--- config.mk ---
export PLATFORM = asap7
export DESIGN_NAME = alu_issue_flat
export DESIGN_NICKNAME = d
export VERILOG_FILES = /design/src/rtl/alu_issue_if.sv /design/src/rtl/alu_issue.sv /design/src/flat_wrapper.sv
export SDC_FILE = /design/constraint.sdc
export NUM_CORES = 1
export LEC_CHECK = 0
export ABC_AREA = 0
export BUFFER_PORTS_ARGS = -buffer_cell BUFx3_ASAP7_75t_R
export CORE_MARGIN = 1
export CORE_UTILIZATION = 45
export CORNER = BC
export CTS_CLUSTER_DIAMETER = 8
export DETAILED_ROUTE_END_ITERATION = 16
export PLACE_DENSITY = 0.63
export SYNTH_ARGS = -nofsm -noshare
export SYNTH_HDL_FRONTEND = slang
export SYNTH_SLANG_ARGS = --single-unit
--- constraint.sdc ---
# times in ps, capacitances in fF
create_clock -name clk -period 197 [get_ports clk]
set_clock_uncertainty 5 [all_clocks]
set_input_delay 0 -clock clk [delete_from_list [all_inputs] [get_ports clk]]
set_output_delay 0 -clock clk [all_outputs]
set_load 0.5 [all_outputs]
--- src/rtl/alu_issue_if.sv ---
// Bundles the instruction stream, the ALU operand/result wires and the result stream.
// The stage uses the slave side and its driver/ALU/consumer use the master side.
interface alu_issue_if;
    logic        in_valid;
    logic        in_ready;
    logic [31:0] in_instr;
    logic [5:0]  alu_opcode;
    logic [15:0] alu_a;
    logic [15:0] alu_b;
    logic [4:0]  alu_shift;
    logic [15:0] alu_y;
    logic        res_valid;
    logic        res_ready;
    logic [15:0] res_data;
    logic [2:0]  res_rd;

    modport slave (
        input  in_valid, in_instr, alu_y, res_ready,
        output in_ready, alu_opcode, alu_a, alu_b, alu_shift,
        output res_valid, res_data, res_rd
    );

    modport master (
        output in_valid, in_instr, alu_y, res_ready,
        input  in_ready, alu_opcode, alu_a, alu_b, alu_shift,
        input  res_valid, res_data, res_rd
    );
endinterface

--- src/rtl/alu_issue.sv ---
// Issue/writeback stage around an external combinational ALU with an 8x16 register file.
//   state | meaning
//   IDLE  | no instruction in flight, no result pending
//   ISSUE | operands on the ALU; result captured at the end of this cycle
//   WB    | result presented, waiting for the consumer
module alu_issue #(
    parameter int          NREGS  = 8,
    parameter logic [5:0]  LDI_OP = 6'h3F
) (
    input  logic      clk,
    input  logic      rst,
    alu_issue_if.slave bus
);
    typedef enum logic [1:0] {IDLE, ISSUE, WB} state_t;

    state_t      state;
    state_t      state_nxt;
    logic        in_ready;
    logic        accept;
    logic [15:0] result;

    logic [5:0]  op_q;
    logic [2:0]  rd_q;
    logic [15:0] imm_q;
    logic [5:0]  alu_opcode_q;
    logic [15:0] alu_a_q;
    logic [15:0] alu_b_q;
    logic [4:0]  alu_shift_q;
    logic        res_valid_q;
    logic [15:0] res_data_q;
    logic [2:0]  res_rd_q;
    logic [15:0] rf [NREGS];

    logic [5:0]  in_op;
    logic [2:0]  in_rd;
    logic [2:0]  in_rs;
    logic [2:0]  in_rt;
    logic [4:0]  in_shift;
    logic [15:0] in_imm;

    assign in_op    = bus.in_instr[31:26];
    assign in_rd    = bus.in_instr[25:23];
    assign in_rs    = bus.in_instr[22:20];
    assign in_rt    = bus.in_instr[19:17];
    assign in_shift = bus.in_instr[16:12];
    assign in_imm   = bus.in_instr[15:0];

    always_comb begin
        state_nxt = state;
        in_ready  = (state == IDLE) || ((state == WB) && bus.res_ready);
        accept    = bus.in_valid && in_ready;
        result    = (op_q == LDI_OP) ? imm_q : bus.alu_y;
        case (state)
            IDLE:    if (accept) state_nxt = ISSUE;
            ISSUE:   state_nxt = WB;
            WB:      if (bus.res_ready) state_nxt = accept ? ISSUE : IDLE;
            default: state_nxt = IDLE;
        endcase
    end

    always_ff @(posedge clk) begin
        if (rst) begin
            state        <= IDLE;
            op_q         <= '0;
            rd_q         <= '0;
            imm_q        <= '0;
            alu_opcode_q <= '0;
            alu_a_q      <= '0;
            alu_b_q      <= '0;
            alu_shift_q  <= '0;
            res_valid_q  <= 1'b0;
            res_data_q   <= '0;
            res_rd_q     <= '0;
            for (int i = 0; i < NREGS; i++) rf[i] <= '0;
        end else begin
            state <= state_nxt;
            if (accept) begin
                op_q  <= in_op;
                rd_q  <= in_rd;
                imm_q <= in_imm;
                // LDI never reaches the ALU, so its operand registers keep the last ALU op
                if (in_op != LDI_OP) begin
                    alu_opcode_q <= in_op;
                    alu_a_q      <= rf[in_rs];
                    alu_b_q      <= rf[in_rt];
                    alu_shift_q  <= in_shift;
                end
            end
            if (state == ISSUE) begin
                if (rd_q != 3'd0) rf[rd_q] <= result;
                res_data_q  <= result;
                res_rd_q    <= rd_q;
                res_valid_q <= 1'b1;
            end else if ((state == WB) && bus.res_ready && !accept) begin
                res_valid_q <= 1'b0;
            end
        end
    end

    assign bus.in_ready   = in_ready;
    assign bus.alu_opcode = alu_opcode_q;
    assign bus.alu_a      = alu_a_q;
    assign bus.alu_b      = alu_b_q;
    assign bus.alu_shift  = alu_shift_q;
    assign bus.res_valid  = res_valid_q;
    assign bus.res_data   = res_data_q;
    assign bus.res_rd     = res_rd_q;
endmodule

--- src/flat_wrapper.sv ---
// flat-port wrapper written by rule: the top's interface ports become plain ports
module alu_issue_flat 
#(
    parameter int          NREGS  = 8,
    parameter logic [5:0]  LDI_OP = 6'h3F
)
  (clk, rst, bus_in_valid, bus_in_instr, bus_alu_y, bus_res_ready, bus_in_ready, bus_alu_opcode, bus_alu_a, bus_alu_b, bus_alu_shift, bus_res_valid, bus_res_data, bus_res_rd);
  alu_issue_if bus_i ();
  input  logic clk;
  input  logic rst;
  input wire logic [$bits(bus_i.in_valid)-1:0] bus_in_valid;
  input wire logic [$bits(bus_i.in_instr)-1:0] bus_in_instr;
  input wire logic [$bits(bus_i.alu_y)-1:0] bus_alu_y;
  input wire logic [$bits(bus_i.res_ready)-1:0] bus_res_ready;
  output wire logic [$bits(bus_i.in_ready)-1:0] bus_in_ready;
  output wire logic [$bits(bus_i.alu_opcode)-1:0] bus_alu_opcode;
  output wire logic [$bits(bus_i.alu_a)-1:0] bus_alu_a;
  output wire logic [$bits(bus_i.alu_b)-1:0] bus_alu_b;
  output wire logic [$bits(bus_i.alu_shift)-1:0] bus_alu_shift;
  output wire logic [$bits(bus_i.res_valid)-1:0] bus_res_valid;
  output wire logic [$bits(bus_i.res_data)-1:0] bus_res_data;
  output wire logic [$bits(bus_i.res_rd)-1:0] bus_res_rd;
  assign bus_i.in_valid = bus_in_valid;
  assign bus_i.in_instr = bus_in_instr;
  assign bus_i.alu_y = bus_alu_y;
  assign bus_i.res_ready = bus_res_ready;
  assign bus_in_ready = bus_i.in_ready;
  assign bus_alu_opcode = bus_i.alu_opcode;
  assign bus_alu_a = bus_i.alu_a;
  assign bus_alu_b = bus_i.alu_b;
  assign bus_alu_shift = bus_i.alu_shift;
  assign bus_res_valid = bus_i.res_valid;
  assign bus_res_data = bus_i.res_data;
  assign bus_res_rd = bus_i.res_rd;
  alu_issue #(.NREGS(NREGS), .LDI_OP(LDI_OP)) u_core (.clk(clk), .rst(rst), .bus(bus_i));
endmodule
### Word-level counts from Yosys, hierarchy flattened

Memory sizes are Yosys's and may differ from the RTL's. A register that Yosys moved wholly into a read port is not among the register bits.
Index checks and enable logic that the tools add are counted.

* input port bits: 52
* output and inout bits: 64
* word-level logic and storage cells: 43
* bits in registers: 58
* memories kept: 1
* memory bits (writable): 128

* multiplexer cells: 16
* eq/ne operators: 6
* reductions and logical operators: 11

Memories
* u_core.rf: depth 8, width 16, read ports 2, clocked after memory_dff 2, write ports 8, line alu_issue.sv:32 `logic [15:0] rf [NREGS];`

Operators with widths (number)
* 16-bit 2-to-1 mux: 2
* 16-bit OR reduction: 1
* 1-bit 2-to-1 mux: 10
* 6-bit == test, second input constant: 1
* 6-bit != test, second input constant: 1
* 2-bit case mux with 3 select lines: 1
* 2-bit 2-to-1 mux: 2
* 2-bit AND reduction: 2
* 1-bit logical AND: 3
* 3-bit 2-to-1 mux: 1
* 3-bit nonzero test: 1
* 2-bit by 1-bit == test with 1-bit output, second input constant: 1
* 2-bit == test, second input constant: 1
* 2-bit logical NOT: 1
* 2-bit by 1-bit != test with 1-bit output, second input constant: 1
* 2-bit != test, second input constant: 1
* 2-bit nonzero test: 1
* 1-bit logical NOT: 1
* 1-bit logical OR: 1

### Logic depth before layout (Yosys ltp)

Gate-level depths: netlist of the first run.

* depth after elaboration: 8
* depth in mapped cells: 8
* gate-level depth less buffers: 4

### Worst setup path after synthesis of the first run

OpenSTA, ideal clock, no wires.

* path type: register to register
* from: register u_core.rd_q[0]
* to: memory u_core.rf[6][11]
* arrival time: 168.6 ps
* stages on the path, launching flop included: 7
* required time: 176.9 ps
* period minus slack after synthesis: 188.6 ps
* path buffers: 2
* library setup time: 15.1 ps
* setup slack: 8.4 ps
* cell sequence: DFFHQNx1 -> INVx1 -> OR5x1 -> BUFx2 -> BUFx2 -> OAI21x1 -> OA21x2

RTL lines
* from (decl): line alu_issue.sv:23 `logic [2:0] rd_q;`
* from (signal assigned): line alu_issue.sv:79 `rd_q <= in_rd;`
* to (decl): line alu_issue.sv:32

==> results of run 1 <==
==> power by group <==
part           leakage, nW  switching (mW)  total, mW  internal (mW)
Combinational         79.7           0.329      0.668          0.339
Sequential            33.1          0.0366       1.67           1.64
Clock                 5.48           0.594       1.40          0.803
==> critical path: cells and delay by family, from the launching register on <==
kind	cells	cell delay [ps]
and+or+nand+nor	1	46
buffers and inverters	1	21
DFF	1	40
AOI/OAI and AO/OA	3	68
==> cell type report <==
cell class / instances / area share
well taps: 132 / 0.0213
multi-input cells: 687 / 0.402
flip-flops and latches: 202 / 0.327
repair buffers: 395 / 0.180
inverters: 138 / 0.0336
clock inverters: 2 / 0.000970
clock buffers: 43 / 0.0354
==> placed cells by master, fill, tap and decap left out, drive strengths merged <==
cell    count
BUF       438
DFFHQN    202
INV       140
AO21      131
OA21      130
AO32       80
AND2       75
OAI21      55
NOR2       50
AO221      33
AOI22      32
OA211      25
OR2        21
OAI22      18
AOI21      12
NAND2      11
OR3         4
OR5         3
AND3        3
AND4        2
OR4         2
==> flip-flops by register name, summed over array words and instances (netlist names) <==
name and flops:
u_core.rf 112, u_core.bus.alu_a 16, u_core.bus.alu_b 16, u_core.bus.res_data 16, u_core.imm_q 16, u_core.bus.alu_opcode 6, u_core.op_q 6, u_core.bus.alu_shift 5
u_core.bus.res_rd 3, u_core.rd_q 3, u_core.state 2, u_core.bus.res_valid 1
==> repair_timing <==
item	in CTS	in global routing
hold endpoints to repair	202	8
gates resized for setup	1	4
endpoints found under the setup margin	24	42
pin swaps	0	4
hold buffers	222	1
gates cloned	0	1
setup buffers	0	2
==> worst min-delay path by stage <==
| stage | to | cells after the start |
|---|---|---|
| floorplan | u_core.state[0] | 1 |
| global placement | u_core.state[0] | 2 |
| detailed placement | u_core.state[0] | 2 |
| CTS | u_core.state[0] | 7 |
| global route | u_core.imm_q[10] | 7 |
| finish | u_core.bus.res_data[4] | 6 |
==> kinds of logic (layout without fill, tap and decap cells) <==
| logic type | after synthesis | in the layout |
|---|---|---|
| flops | 202 | 202 |
| buf+inv | 245 | 578 |
| compound gates | 516 | 516 |
| simple gates | 170 | 171 |
==> metal layers <==
layer	GRT usage	part of all wire	vias up
M1	-	-	4644
M5	0.0204	0.023	4
M3	0.256	0.50	872
M7	0	0	-
M4	0.0317	0.12	104
M2	0.286	0.37	6596
M6	0	0.00024	2
==> per-stage QoR <==
stage	setup WS, ps	instance area (um^2)
after floorplan	8.36	146
after global placement	-1.77	157
after detailed placement	-3.38	157
after CTS	0.00985	180
after global routing	-0.512	180
final	2.95	180
==> flow_metrics.py, run 1 <==
metrics = {
    "yosys": {
        "synth_area_leader_cell": "DFFHQNx1",
        "yosys.area_share.simple": 0.105,
        "yosys.area_share.adder": 0,
        "netlist.area_leader.share": 0.404,
        "async_flop_share": 0,
        "ys.flop_type": "DFFHQNx1",
        "synth_comb_area_leader": "compound AO/OA/AOI/OAI gates",
        "synth_area_um2": 146,
        "synthCells": 1133,
        "ys_ff_latch": 202,
        "synthXorXnorAreaFrac": 0,
        "synth_fp_nets": 1185,
        "synth_most_common_cell": "DFFHQNx1",
        "ys_types": 30,
        "yosysWarnings": 1,
        "synth_common_cells": "DFFHQNx1 (202), INVx1 (137), OA21x2 (130)",
        "ys_seq_area_frac": 0.404,
        "syn_avg_cell_area_um2": 0.129,
        "synthTopCellsByArea": "DFFHQNx1 (40%), OA21x2 (9.1%), AO21x1 (7.3%)",
        "synth_compound_area_frac": 0.391,
    },
    "final_layout": {
        "drive_gt1_frac": 0.484,
        "fill_cells": 1622,
        "final_core_util": 0.564,
        "diodes": 0,
        "nets": 1501,
        "syn2layout_area_growth_pct": 23.6,
        "fin_cells": 1599,
        "multiInputGateArea_um2": 72.4,
        "seqCellArea_um2": 58.9,
    },
    "hold_path": {
        "hold_path.startpoint": "bus_alu_y[4]",
        "hold_path.class": "in -> reg",
    },
    "route": {
        "wl_m4_um": 485,
        "vias_per_cell": 7.64,
        "ant_nets": 0,
        "wl_m2_um": 1540,
        "wirelength_um": 4210,
        "drtPass1Iterations": 4,
        "drt_iter0_markers": 304,
        "avgRoutedWirePerCell_um": 2.63,
        "via_count": 12200,
        "route.detailed.drc": 0,
        "dr_wl_m3_um": 2090,
    },
    "critical_path": {
        "cpMaxStageDelayCell": "OR4x2",
        "critPathArrivalTime_ps": 255,
        "worst-path-max-fanout": 9,
        "startpoint": "u_core.op_q[2]",
        "rr_endpoint": "u_core.rf[1][5]",
        "endpoint": "u_core.rf[1][5]",
        "crit_top_cell": "OA21x2",
        "critical-path-max-stage-delay_ps": 46,
        "rrSetupSlack_ps": 3,
        "r2r_cells": 5,
        "worstPathRequired_ps": 258,
        "crit_type": "reg -> reg",
        "end_kind": "flip-flop",
        "timing.rr.start": "u_core.op_q[2]",
        "startpoint_type": "flip-flop",
        "worstPathCellList": "OR4x2 -> BUFx6f -> OA21x2 -> AO21x2 -> OA21x2",
    },
    "power": {
        "peakVddDrop_v": 0.00629,
        "power_leakage_nw": 118,
        "p_total_mw": 3.74,
        "powerDensity_nw_per_um2": 20700,
    },
    "clocking": {
        "cts_buffer_depth": 3,
        "tritoncts": "done",
        "clock_latency_ps": 73,
        "cts.clk_slew.worst_paths_ps": 13,
        "clockRootBuffer": "BUFx4",
        "cts_htree_levels": 1,
        "clock-sinks": 202,
        "numCtsBuffers": 25,
    },
    "floorplan": {
        "num_io_pins": 116,
        "initial_core_util": 0.456,
        "die_y_um": 20,
        "row_count": 66,
        "die_area_um2": 400,
        "die_w_um": 20,
        "fp.coreArea_um2": 319,
    },
    "global_routing": {
        "grt_overflow": 0,
        "track_usage": 0.123,
        "grt_pass1_vias": 10600,
        "grt_pass1_wl_um": 6200,
        "grt_start_max_net_pins": 50,
    },
    "timing": {
        "max_clock_freq_mhz": 5150,
        "tightest_slew_ps": 150,
        "relSlewSlack": 0.531,
        "tns_ps": 0,
        "hold_ws_ps": 4.19,
        "final.period_utilization": 0.985,
        "setup_violations": 0,
        "drv_slew": 0,
        "finalCriticalPeriod_ps": 194,
        "hold_viol": 0,
    },
    "flow_run": {
        "drv_cap": 0,
    },
    "placement": {
        "place.gp.congestion": 0.586,
        "port_buffers": 115,
        "dpl.cell_count": 1329,
        "dp_hpwl_um": 2640,
    },
    "status": {
        "outcome": "complete, no violations",
    },
}
(Power assumes the default switching activity.)
==> run 2: changes to the inputs <==
--- a/config.mk
+++ b/config.mk
@@ -13,6 +13,7 @@
 export CTS_CLUSTER_DIAMETER = 8
 export DETAILED_ROUTE_END_ITERATION = 16
 export PLACE_DENSITY = 0.63
+export REMOVE_ABC_BUFFERS = 1
 export SYNTH_ARGS = -nofsm -noshare
 export SYNTH_HDL_FRONTEND = slang
 export SYNTH_SLANG_ARGS = --single-unit
==> run 2 against run 1 <==
  * Final cell count down 0.75%
  * Global-route usage shrank 0.75 points
  * Clock-buffer cell count down 5
  * Register-to-register slack worse by 2 ps
  * Utilization is 0.64 points lower
  * Sequential power hardly changed
  * First-iteration DRC count shrank 13%
  * Clock power decreased by 15%
  * Power shrank 5.6%
  * Design area is 1.1% lower
  * Worst hold slack got worse by 1.4 ps
  * Via count decreased by 1.9%
  * Critical path type unchanged
  * Critical endpoint is now u_core.rf[1][11]
==> flow_metrics.py, run 2 (synthesis results as in run 1) <==
metrics = {
    "route": {
        "drt_iter0_markers": 263,
        "via_count": 12000,
        "ant_nets": 0,
        "wirelength_um": 3940,
        "wl_m4_um": 388,
        "dr_wl_m3_um": 1970,
        "avgRoutedWirePerCell_um": 2.48,
        "route.detailed.drc": 0,
        "vias_per_cell": 7.56,
        "drtPass1Iterations": 4,
        "wl_m2_um": 1490,
    },
    "clocking": {
        "cts_htree_levels": 1,
        "clock_latency_ps": 73,
        "numCtsBuffers": 24,
        "clock-sinks": 202,
        "cts.clk_slew.worst_paths_ps": 13,
        "cts_buffer_depth": 3,
        "tritoncts": "done",
        "clockRootBuffer": "BUFx4",
    },
    "global_routing": {
        "track_usage": 0.115,
        "grt_pass1_wl_um": 5950,
        "grt_pass1_vias": 10900,
        "grt_start_max_net_pins": 52,
        "grt_overflow": 0,
    },
    "timing": {
        "max_clock_freq_mhz": 5090,
        "hold_viol": 0,
        "relSlewSlack": 0.540,
        "tightest_slew_ps": 147,
        "worst_slack_ps": 0.484,
        "rsz0062_at_grt": "yes",
        "finalCriticalPeriod_ps": 197,
        "setup_violations": 0,
        "final.period_utilization": 0.998,
        "drv_slew": 0,
        "tns_ps": 0,
    },
    "final_layout": {
        "fin_cells": 1587,
        "largest_register_ffs": 112,
        "nets": 1494,
        "top_register": "u_core.rf",
        "final_common_cell": "BUFx2",
        "mostFrequentLayoutCells": "BUFx2 (233), DFFHQNx1 (201), BUFx3 (152)",
        "finalInstanceArea_um2": 178,
        "syn2layout_area_growth_pct": 22.2,
        "fill_cells": 1556,
        "diodes": 0,
        "drive_gt1_frac": 0.481,
    },
    "hold_path": {
        "hold_path.class": "in -> reg",
    },
    "critical_path": {
        "worst-path-max-fanout": 16,
        "crit_type": "reg -> reg",
        "startpoint_type": "flip-flop",
        "critPathArrivalTime_ps": 257,
        "worstPathRequired_ps": 257,
        "end_kind": "flip-flop",
    },
    "floorplan": {
        "initial_core_util": 0.456,
        "fp.coreArea_um2": 319,
        "die_area_um2": 400,
        "num_io_pins": 116,
        "die_w_um": 20,
        "row_count": 66,
        "die_y_um": 20,
    },
    "placement": {
        "dpl.cell_count": 1322,
        "placed_area_um2": 156,
        "dp_hpwl_um": 2410,
        "place.gp.congestion": 0.574,
        "port_buffers": 115,
        "place_ws_ps": 5.17,
    },
    "status": {
        "outcome": "complete, no violations",
    },
    "power": {
        "power_leakage_nw": 116,
        "p_total_mw": 3.53,
        "peakVddDrop_v": 0.00451,
        "powerDensity_nw_per_um2": 19800,
    },
    "flow_run": {
        "drv_cap": 0,
    },
}
[run 2: cell types whose count changed in the layout (fill, tap and decap cells not counted), moves of 3 or more]
cell / previous run / this run
BUFx4f: 10 / 2
BUFx2: 227 / 233
BUFx6f: 20 / 16
BUFx12: 3 / 0
[run 2: area by class of cell]
class                   instances  area (um^2)  share of cell area
multi-input cells             686         72.3               0.406
flip-flops and latches        202         58.9               0.331
repair buffers                390         31.8               0.178
inverters                     138         6.08              0.0341
clock buffers                  38         5.19              0.0291
well taps                     132         3.85              0.0216
clock inverters                 1       0.0729            0.000409
[run 2: path summary, 6_finish.rpt]
| check | cells after the start | start | slack [ps] | end |
|---|---|---|---|---|
| worst max-delay path | 6 | u_core.op_q[1] | 0.5 | u_core.rf[1][11] |
| worst min register to register | 1 | u_core.bus.res_rd[0] | 31 | u_core.bus.res_rd[0] |
| worst min-delay path | 6 | bus_alu_y[3] | 3 | u_core.bus.res_data[3] |
| worst max register to register | 6 | u_core.op_q[1] | 0.5 | u_core.rf[1][11] |
[run 2: repair_timing]
action	4_1_cts	5_1_grt
hold endpoints to repair	202	7
hold buffers	223	1
resized for setup	0	5
setup buffers	0	3
setup endpoints to repair	0	60
[run 2: critical path: stages (launching register included)]
cell	delay, ps
DFFHQNx1	42
OR4x1	36
BUFx6f	22
OA21x2	18
BUFx2	13
AO21x2	26
OA21x2	22
[run 2: through the flow]
stage               hold WS (ps)   util
global placement            12.3  0.490
CTS                        0.293  0.557
detailed placement          12.8  0.490
floorplan                  -5.54      -
finish                      2.78  0.558
global route               0.189  0.558
[run 2: power by group]
group | switching, mW | total [mW] | internal (mW)
combinational | 0.324 | 0.666 | 0.342
sequential | 0.0362 | 1.67 | 1.64
clock | 0.551 | 1.19 | 0.637
[run 2: per-layer routing]
| layer | global-route usage | share of wire |
|---|---|---|
| M7 | 0 | 0 |
| M5 | 0.0193 | 0.024 |
| M3 | 0.245 | 0.50 |
| M4 | 0.0277 | 0.099 |
| M2 | 0.264 | 0.38 |
| M6 | 0 | 0 |
==> run 3: changes to the inputs <==
==> constraint.sdc (replaced) <==
# times in ps, capacitances in fF
create_clock -name clk -period 231 [get_ports clk]
set_clock_uncertainty 5 [all_clocks]
set_input_delay 0 -clock clk [delete_from_list [all_inputs] [get_ports clk]]
set_output_delay 0 -clock clk [all_outputs]
set_load 0.5 [all_outputs]
==> run 3 against run 2 <==
  * Via count shrank 0.88%
  * Die area is the same
  * First-iteration DRC count rose by 5.3%
  * Register-to-register slack improved by 7 ps
  * Sequential share of layout area increased by 0.34 points
  * Global-route usage shrank 0.44 points
  * Power decreased by 12%
  * Maximum frequency fell by 12%
  * Setup slack better by 6.8 ps
  * Critical endpoint is now u_core.imm_q[10]
==> flow_metrics.py, run 3 (synthesis results as in run 1) <==
metrics = {
    "global_routing": {
        "track_usage": 0.111,
        "grt_pass1_wl_um": 5740,
        "grt_overflow": 0,
        "grt_start_max_net_pins": 50,
        "grt_pass1_vias": 10600,
    },
    "timing": {
        "drv_slew": 0,
        "max_clock_freq_mhz": 4470,
        "tightest_slew_ps": 163,
        "hold_ws_ps": 2.58,
        "final.period_utilization": 0.968,
        "relSlewSlack": 0.490,
        "finalCriticalPeriod_ps": 224,
        "hold_viol": 0,
        "setup_violations": 0,
        "rsz0062_at_grt": "no",
    },
    "flow_run": {
        "drv_cap": 0,
    },
    "route": {
        "wirelength_um": 3780,
        "drtPass1Iterations": 5,
        "drt_iter0_markers": 277,
        "ant_nets": 0,
        "route.detailed.drc": 0,
        "via_count": 11900,
        "avgRoutedWirePerCell_um": 2.42,
        "vias_per_cell": 7.59,
    },
    "critical_path": {
        "startpoint": "u_core.state[0]",
        "cpMaxStageDelayCell": "DFFHQNx1",
        "r2r_cells": 6,
        "rr_endpoint": "u_core.imm_q[10]",
        "startpoint_type": "flip-flop",
        "crit_top_cell": "BUFx2",
        "critPathArrivalTime_ps": 281,
        "worstPathCellList": "OA21x2 -> NAND2x2 -> OR2x2 -> BUFx2 -> OA211x2 -> BUFx2",
        "worstPathRequired_ps": 289,
        "rrSetupSlack_ps": 7,
        "path_buf_inv": 2,
        "cpLargestDelayFamily": "simple AND/OR/NAND/NOR gates",
        "end_kind": "flip-flop",
        "critical-path-max-stage-delay_ps": 54,
        "timing.rr.start": "u_core.state[0]",
        "worst-path-max-fanout": 31,
        "crit_type": "reg -> reg",
    },
    "clocking": {
        "cts.clk_slew.worst_paths_ps": 12,
        "clockRootBuffer": "BUFx4",
        "clock_latency_ps": 73,
        "postCtsSetupBuffers": 0,
        "tritoncts": "done",
        "cts_buffer_depth": 3,
        "cts_htree_levels": 1,
        "clock-sinks": 202,
        "numCtsBuffers": 25,
    },
    "floorplan": {
        "num_io_pins": 116,
        "die_y_um": 20,
        "die_w_um": 20,
        "initial_core_util": 0.456,
        "die_area_um2": 400,
        "fp.coreArea_um2": 319,
        "row_count": 66,
    },
    "final_layout": {
        "nets": 1471,
        "drive_gt1_frac": 0.471,
        "syn2layout_area_growth_pct": 21.0,
        "finalInstanceArea_um2": 176,
        "fin_cells": 1566,
        "largest_register_ffs": 112,
        "final_common_cell": "BUFx2",
        "final_core_util": 0.552,
        "diodes": 0,
        "top_register": "u_core.rf",
        "mostFrequentLayoutCells": "BUFx2 (223), DFFHQNx1 (202), BUFx3 (144)",
    },
    "hold_path": {
        "hold_path.startpoint": "bus_alu_y[1]",
        "hold_path.class": "in -> reg",
        "holdPathEnd": "u_core.bus.res_data[1]",
        "min_path_cells": 6,
    },
    "placement": {
        "place.gp.congestion": 0.571,
        "dpl.cell_count": 1308,
        "port_buffers": 115,
        "placed_area_um2": 155,
        "dp_hpwl_um": 2340,
    },
    "power": {
        "power_leakage_nw": 114,
        "peakVddDrop_v": 0.00467,
        "powerDensity_nw_per_um2": 17500,
        "p_total_mw": 3.09,
    },
    "status": {
        "outcome": "complete, no violations",
    },
}
[run 3: worst min-delay path: stages]
cell    delay (ps)
BUFx2           11
BUFx3           11
BUFx2           12
OA21x2          11
AO21x1          25
AO21x1          20
[run 3: layer usage]
layer	routed length (um)	vias up	global-route usage	share of wire
M1	-	4580	-	-
M2	1440	6450	0.259	0.38
M3	1860	768	0.231	0.49
M4	405	88	0.0268	0.11
M5	81	2	0.0193	0.021
M6	0	0	0	0
M7	0	-	0	0
[run 3: per-stage QoR]
step | TNS, ps | setup WS (ps)
after CTS | 0 | 15.8
final | 0 | 7.29
after detailed placement | 0 | 27.6
after global placement | 0 | 28.7
after floorplan | -5375 | -67.5
after global routing | 0 | 2.76
[run 3: how the worst max path moves through the flow]
stage	end	slack, ps	cells after the start
final	u_core.imm_q[10]	7	6
after global routing	u_core.imm_q[0]	3	6
after CTS	u_core.imm_q[2]	16	6
after detailed placement	u_core.bus.res_data[14]	28	5
after global placement	u_core.bus.res_data[14]	29	5
after floorplan	u_core.rf[2][15]	-67	4
[run 3: report_power, final]
part           internal (mW)  switching, mW
clock                  0.639          0.485
sequential              1.39         0.0317
combinational          0.276          0.266
total                   2.31          0.782
[run 3: cell type report]
| type | count | area, um^2 |
|---|---|---|
| fill | 1555 | 143 |
| multi-input combinational | 686 | 72.3 |
| sequential | 202 | 58.9 |
| timing repair buffer | 366 | 29.2 |
| clock buffer | 42 | 6.07 |
| inverter | 138 | 6.07 |
| tap | 132 | 3.85 |
[run 3: what timing repair did]
| item | in CTS | in global routing |
|---|---|---|
| endpoints found under the hold margin | 202 | 0 |
| hold buffers | 216 | 0 |
| resized for setup | 0 | 0 |
